===== src/rtl/fft_pkg.sv =====
// Shared definitions for the FFT mux/demux/commutator family: sample width and
// routing state encoding.
package fft_pkg;

  localparam int unsigned WL_DEF   = 18;
  localparam int unsigned SAMPLE_W = WL_DEF + 1;

  typedef enum logic [1:0] {
    StIdle   = 2'd0,
    StRoute0 = 2'd1,
    StRoute1 = 2'd2
  } route_state_e;

  // Counter width for a modulo-half counter; never narrower than one bit.
  function automatic int unsigned cnt_width(input int unsigned half);
    return (half > 1) ? $clog2(half) : 1;
  endfunction

endpackage


===== src/rtl/demux_half_counter.sv =====
// Modulo-HALF sample counter with enable, start-of-frame clear-to-one and a
// wrap pulse on the last sample of each half-frame.
module demux_half_counter
  import fft_pkg::*;
#(
  parameter int unsigned HALF = 8,
  localparam int unsigned CW  = cnt_width(HALF)
) (
  input  logic          clk,
  input  logic          rst,
  input  logic          en,
  input  logic          clr,
  output logic [CW-1:0] cnt,
  output logic          wrap
);

  localparam logic [CW-1:0] Last = CW'(HALF - 1);
  // The start-of-frame sample itself is the first of the half.
  localparam logic [CW-1:0] SofNext = (HALF > 1) ? CW'(1) : '0;

  logic [CW-1:0] cnt_q, cnt_d;
  logic          at_last;

  assign at_last = (cnt_q == Last);
  assign wrap    = en & ~clr & at_last;
  assign cnt     = cnt_q;

  always_comb begin
    cnt_d = cnt_q;
    if (clr) begin
      cnt_d = SofNext;
    end else if (en) begin
      cnt_d = at_last ? '0 : cnt_q + CW'(1);
    end
  end

  always_ff @(posedge clk or posedge rst) begin
    if (rst) begin
      cnt_q <= '0;
    end else begin
      cnt_q <= cnt_d;
    end
  end

endmodule


===== src/rtl/demux_1to2_complex_seq.sv =====
// Self-sequenced 1-to-2 complex demux: first half-frame to lane 0, second to lane 1.
// Optional macro DEMUX_SYNC_ERR_EN adds a sync_err pulse for early/late frames.
module demux_1to2_complex_seq
  import fft_pkg::*;
#(
  parameter int unsigned WL   = WL_DEF,
  parameter int unsigned HALF = 8
) (
  input  logic               clk,
  input  logic               rst,
  input  logic               in_valid,
  input  logic               in_sof,
  input  logic signed [WL:0] in_real,
  input  logic signed [WL:0] in_imag,
  output logic signed [WL:0] out0_real,
  output logic signed [WL:0] out0_imag,
  output logic               out0_valid,
  output logic signed [WL:0] out1_real,
  output logic signed [WL:0] out1_imag,
  output logic               out1_valid,
  output logic               sel,
`ifdef DEMUX_SYNC_ERR_EN
  output logic               busy,
  output logic               sync_err
`else
  output logic               busy
`endif
);

  localparam int unsigned CW = cnt_width(HALF);
  // With a one-sample half, the start-of-frame sample already completes lane 0.
  localparam route_state_e SofState = (HALF == 1) ? StRoute1 : StRoute0;

  route_state_e state_q, state_d;

  logic [CW-1:0] cnt;
  logic          wrap;
  logic          cnt_en;
  logic          sof_acc;
  logic          to_lane0;
  logic          to_lane1;

  logic signed [WL:0] out0_re_q, out0_im_q, out1_re_q, out1_im_q;
  logic               out0_vld_q, out1_vld_q;

  assign sof_acc = in_valid & in_sof;
  assign cnt_en  = in_valid & ((state_q != StIdle) | in_sof);

  demux_half_counter #(
    .HALF (HALF)
  ) u_half_counter (
    .clk  (clk),
    .rst  (rst),
    .en   (cnt_en),
    .clr  (sof_acc),
    .cnt  (cnt),
    .wrap (wrap)
  );

  always_comb begin
    state_d  = state_q;
    to_lane0 = 1'b0;
    to_lane1 = 1'b0;
    if (in_valid) begin
      if (in_sof) begin
        // Resync wins over the wrap toggle.
        to_lane0 = 1'b1;
        state_d  = SofState;
      end else begin
        unique case (state_q)
          StRoute0: begin
            to_lane0 = 1'b1;
            if (wrap) state_d = StRoute1;
          end
          StRoute1: begin
            to_lane1 = 1'b1;
            if (wrap) state_d = StRoute0;
          end
          default: ;
        endcase
      end
    end
  end

  always_ff @(posedge clk or posedge rst) begin
    if (rst) begin
      state_q    <= StIdle;
      out0_re_q  <= '0;
      out0_im_q  <= '0;
      out1_re_q  <= '0;
      out1_im_q  <= '0;
      out0_vld_q <= 1'b0;
      out1_vld_q <= 1'b0;
    end else begin
      state_q    <= state_d;
      out0_vld_q <= to_lane0;
      out1_vld_q <= to_lane1;
      if (to_lane0) begin
        out0_re_q <= in_real;
        out0_im_q <= in_imag;
      end
      if (to_lane1) begin
        out1_re_q <= in_real;
        out1_im_q <= in_imag;
      end
    end
  end

  assign out0_real  = out0_re_q;
  assign out0_imag  = out0_im_q;
  assign out0_valid = out0_vld_q;
  assign out1_real  = out1_re_q;
  assign out1_imag  = out1_im_q;
  assign out1_valid = out1_vld_q;
  assign sel        = (state_q == StRoute1);
  assign busy       = (state_q != StIdle);

`ifdef DEMUX_SYNC_ERR_EN
  logic sync_err_q;

  // A frame start is only expected on the first sample of lane 0.
  always_ff @(posedge clk or posedge rst) begin
    if (rst) begin
      sync_err_q <= 1'b0;
    end else begin
      sync_err_q <= sof_acc & (((state_q == StRoute0) & (cnt != '0)) | (state_q == StRoute1));
    end
  end

  assign sync_err = sync_err_q;
`else
  logic unused_cnt;
  assign unused_cnt = ^cnt;
`endif

endmodule


===== config.mk =====
export PLATFORM = ihp-sg13g2
export DESIGN_NAME = demux_1to2_complex_seq
export DESIGN_NICKNAME = d
export VERILOG_FILES = /design/src/rtl/fft_pkg.sv /design/src/rtl/demux_half_counter.sv /design/src/rtl/demux_1to2_complex_seq.sv
export SDC_FILE = /design/constraint.sdc
export NUM_CORES = 1
export LEC_CHECK = 0
export ABC_AREA = 1
export ABC_CLOCK_PERIOD_IN_PS = 2280
export BUFFER_PORTS_ARGS = -buffer_cell sg13g2_buf_1
export CORE_ASPECT_RATIO = 2
export CORE_UTILIZATION = 50
export CTS_CLUSTER_SIZE = 6
export DETAILED_ROUTE_END_ITERATION = 12
export PLACE_DENSITY = 0.81
export SLEW_MARGIN = 0
export SYNTH_ARGS = -nofsm -noshare
export SYNTH_HDL_FRONTEND = slang
export SYNTH_SLANG_ARGS = --single-unit

===== constraint.sdc =====
create_clock -name clk -period 2.28 [get_ports clk]
set_input_delay 0.456 -clock clk [delete_from_list [all_inputs] [get_ports clk]]
set_output_delay 0.456 -clock clk [all_outputs]
set_load 0.01 [all_outputs]

# Yosys cells after proc, flatten, opt, wreduce, memory -nomap -nowiden

Cells that the tools add are included.

Bits in registers: 83
Bits of input ports: 42
Output and inout port bits: 80

$add $sub $neg: 1
Eq/ne operators: 5
Mux-type cells: 13
Bitwise operators: 6
Reductions and logical operators: 4

Operators by type and width:

| kind                                                                    | number |
|---|---|
| 3-bit 2-to-1 mux                                                        | 3 |
| 1-bit 2-to-1 mux                                                        | 6 |
| 2-bit 2-to-1 mux                                                        | 3 |
| 3-bit by 2-bit inequality test with 1-bit output, second input constant | 2 |
| 1-bit bitwise AND                                                       | 4 |
| 2-bit one-hot mux with 2 select lines                                   | 1 |
| 4-bit AND reduction                                                     | 1 |
| 2-bit nonzero test                                                      | 2 |
| 3-bit by 1-bit adder with 3-bit output, second input constant           | 1 |
| 3-bit equality test, second input constant                              | 1 |
| 3-bit nonzero test                                                      | 1 |
| 2-bit by 1-bit equality test with 1-bit output, second input constant   | 1 |
| 2-bit equality test, second input constant                              | 1 |
| 1-bit inverter                                                          | 1 |
| 1-bit OR                                                                | 1 |

# Depth between registers and ports, before layout

Depth in word-level cells: 8
Mapped depth: 7
Gate-level depth less buffers: 7

# By module

Synthesis repeated with hierarchy kept, for this count alone.

Cell total of the unflattened synthesis: 265
Area total of the unflattened synthesis: 5,936.7 um^2

Modules (own cells, without submodules):

| module                 | instances | cells each | area an instance (um^2) | sequential area each (um^2) |
|---|---|---|---|---|
| demux_1to2_complex_seq | 1         | 247        | 5,664.6                 | 3,919.1 |
| demux_half_counter     | 1         | 18         | 272.2                   | 147.0 |

# Worst setup path before layout

OpenSTA, ideal clock, no wires.

Path type: input-to-reg
Start: input port in_valid
End: register out0_im_q[10] (netlist: out0_imag[10])
Library setup time: 0.122 ns
Arrival: 0.944 ns
Data required time: 2.158 ns
Slack: 1.214 ns
Stages on the path: 4
Cell sequence: nand2_1 -> nand2_2 -> buf_8 -> mux2_1

Word-level cells in the longest chain between the ends: 1

RTL lines:

| element              | RTL line                      | RTL |
|---|---|---|
| start, declared      | demux_1to2_complex_seq.sv:11  | `input logic in_valid,` |
| 1-bit 2-to-1 mux     | demux_1to2_complex_seq.sv:64  | `if (in_valid) begin` |
| end signal, assigned | demux_1to2_complex_seq.sv:100 | `out0_im_q <= in_imag;` |
| end, declared        | demux_1to2_complex_seq.sv:43  | `logic signed [WL:0] out0_re_q, out0_im_q, out1_re_q, out1_im_q;` |

No other way between the ends.
A chain may end at the register's enable or synchronous reset.

# Worst setup path after layout

Start: input port in_valid
End: register out0_re_q[7] (netlist: out0_real[7])

Word-level cells in the longest chain between the ends: 1

RTL lines:

| element              | RTL line                     | RTL |
|---|---|---|
| 1-bit 2-to-1 mux     | demux_1to2_complex_seq.sv:64 |  |
| end signal, assigned | demux_1to2_complex_seq.sv:99 | `out0_re_q <= in_real;` |
| end, declared        | demux_1to2_complex_seq.sv:43 |  |

No other way between the ends.

==> impl_results.md <==
- Post-CTS Setup Inserts: 0
- Antenna Cells: 0
- Post-synthesis simple-gate area fraction: 4.176%
- Combinational share of power: 19.7%
- P_sw: 1.222 mW
- Sw frac: between 20% and 30%
- Routed vias/inst: between 5 and 6
- Ports: approximately 120
- Slowest-stage cell, CP: buf_1
- Leak: ~310 nW
- HPWL after DPL: 9.578 mm
- Worst min path class: reg -> reg
- Reg-to-reg endpoint: out1_real[1]
- Largest family of logic cells by synthesized area: multiplexers
- Fin crit share: approximately 57%
- Initial Utilization: 51.27%
- WL/cell: around 31 um
- Reg-to-reg startpoint: state_q[1]
- Arrival time worst endpoint: roughly 1500 ps
- CTS Buf Count: 17
- #FFs+latches synth: 83
- Top delay family on crit path: buffers and inverters
- Crit-path max cell delay: 210 ps
- Die height: 189.3 um
- Clock latency on the worst-skew pair: between 200 and 300 ps
- Gpl congestion: 0.5285
- FF-to-FF path depth: 6
- Cell row count: 40
- Endpoints failing hold: 0
- Vias: between 2000 and 2500
- H-tree depth: 4
- DRC Markers: 0
- Int Pwr: 4.465 mW
- Post-Layout Cell Count: 380
- Gr ovfl total: 0
- Most frequent cell after synthesis: dfrbpq_1
- Slew margin rel.: about nine tenths
- Final ANT Viol Nets: 0
- CP bufs+invs: 3
- Hold_buf cts: 0
- Post-cts gate resize count: 0
- Clk slew on worst S/H paths: about 30 ps
- Worst setup SP type: input pin
- Critical Path RT: ~2500 ps
- Post-synth top area share: 68.30%
- PD cells: around 740 nW/um^2
- Synthesized area per cell: roughly 28 um^2
- Core box area: 11610 um^2
- Worst slew pin tran: 258.5 ps
- Crit path top cell by count: buf_1
- Peak supply drop: ~9500 uV
- Initial antenna violation count: 0
- Fin. max-slew vios: 0
- Post-Syn Area: just under 6000 um^2
- Die footprint: between 20000 and 25000 um^2
- Leading area contributor after synthesis: dfrbpq_1
- Share of post-route cells with drive strength above 1: around 6.6%
- Worst-path fanout max: 8
- Skew final: ~4.1 ps
- Xor-xnor portion of the synthesized cell area: less than 1%
- Final setup violation count: 0
- Nets: about 410
- Seq pwr share: between 50% and 60%
- Crit path kind: in -> reg
- Status: finished with violations
- DP Cell Count: 350
- DRT Pass-1 Iters: 4
- Clock power share: between 20% and 30%
- Mapped Cells: 212
- Port Buffers: between 100 and 150
- Total GRT Usage: ~8.0%
- Yosys warns: 1
- Die extent in x: about 110 um
- Reg2Reg Setup Slack: 1010 ps
- Synth Net Count: about 250
- Failing checks: max-fanout violations
- Well tap count: 0
- Drt total wl: 11.71 mm
- Dpl cell area: roughly 7000 um^2
- Largest cells by area after synthesis: dfrbpq_1 (68%), mux2_1 (22%), buf_8 (3.2%)
- Main synth FF type: dfrbpq_1
- Worst-path cell chain: buf_1 -> nand2_1 -> nand2_2 -> buf_2 -> buf_1 -> mux2_1
- RSZ-0062 raised after global routing: false
- Syn-to-layout area delta: 28.53%
- Clock sink count: between 80 and 90
- Final Cell Area: 7651 um^2
- Synth cell types: 15
- Share of the yosys chip area belonging to registers: roughly two thirds
- CTS tree: done
- CTS root buffer: buf_8
- DRT iter0 DRCs: between 100 and 150
- Max Clk Rate: slightly below 800 MHz
- Endpoint class of the critical path: flop
- First-pass GRT wire length: about 18 mm
- Post-synthesis mux area share: 21.94%
- Largest net degree at the start of global routing: 17
- Min Tclk post-route: around 1300 ps
- Clock buffer depth: 2
- Hold Path End: out1_imag[1]
- Hold_sp: out1_imag[1]
- Max cap viols: 0
- Compound-Gate Fraction of Synth Area: between 1 and 1.5%
- Number of global-route vias before repair: roughly 2300
- Worst hold path cell count: 2
- Setup TNS: 0 ps
- Commonest cells in the netlist: dfrbpq_1 (83), mux2_1 (72), nand2_1 (12)
- Max-fanout violation count: 1
-- registers in the layout, indices dropped and copies added, names as in the netlist --
name	count
out0_valid	1
out1_real	19
out0_real	19
out1_valid	1
out1_imag	19
u_half_counter.cnt	3
state_q	2
out0_imag	19
-- per-layer routing --
layer	GRT usage [%]	vias to the layer above	wire length [um]	share of wire (%)
Metal4	0.1973	0	217	1.9
Metal1	-	1122	-	-
Metal3	10.02	31	4185	36
Metal2	23.10	987	7308	62
Metal5	0	-	0	0
-- layout make-up --
| cell class | instances | area [um^2] |
|---|---|---|
| clock buffers | 17 | 749.3 |
| clock inverters | 13 | 70.76 |
| fillers | 528 | 3961 |
| inverters | 9 | 50.80 |
| multi-input cells | 111 | 1633 |
| flip-flops and latches | 83 | 4066 |
| repair buffers | 147 | 1081 |
-- power groups by stage --
| stage | combinational [mW] | sequential [mW] | clock (mW) |
|---|---|---|---|
| after floorplan | 0.561 | 3.14 | 0 |
| after global placement | 1.11 | 3.04 | 0 |
| after detailed placement | 1.14 | 3.06 | 0 |
| after CTS | 1.15 | 3.05 | 1.54 |
| after global routing | 1.23 | 3.10 | 1.61 |
| final | 1.12 | 3.04 | 1.52 |
-- worst max path at each step --
| stage | startpoint | cells after the start | endpoint |
|---|---|---|---|
| floorplan | rst | 1 | out0_imag[0] |
| global placement | in_valid | 6 | out0_real[7] |
| detailed placement | in_valid | 6 | out0_real[7] |
| CTS | state_q[1] | 6 | out1_real[1] |
| global route | state_q[1] | 6 | out1_real[2] |
| finish | in_valid | 6 | out0_real[7] |
-- layout by cell type (no fill, tap or decap) --
master and n:
buf_1 142, inv_1 21, nand3_1 5, xnor2_1 1, o21ai_1 5, buf_4 1
dfrbpq_1 83, nor2_2 1, a21oi_1 2, buf_2 4, nor2b_1 4, buf_16 16
inv_2 1, buf_8 1, nand2_2 1, nor2_1 8, nand2_1 12, mux2_1 72
-- logic make-up (layout without fill, tap and decap cells) --
logic type,Yosys count,after routing
buffers and inverters,18,186
DFF,83,83
AOI/OAI and AO/OA,7,7
muxes,72,72
xor gates and xnor gates,1,1
and+or+nand+nor,31,31
-- through the flow --
stage / hold WS [ps] / power [mW] / utilization, % / setup WS [ps]
after global routing: 305.6 / 5.929 / 65.89 / 870.6
final: 286.9 / 5.687 / 65.89 / 986.3
after floorplan: 291.9 / 3.703 / - / 178.1
after global placement: 279.5 / 4.154 / 58.83 / 754.5
after detailed placement: 279.1 / 4.199 / 58.83 / 689.6
after CTS: 288.6 / 5.739 / 65.89 / 987.1
-- worst reg2reg max path: stages (launching register included) --
cell      delay (ps)
dfrbpq_1         230
inv_2             60
nor2_2            80
nand3_1          250
buf_4            170
buf_1            180
mux2_1           180
Power figures use the tool's default switching activity.
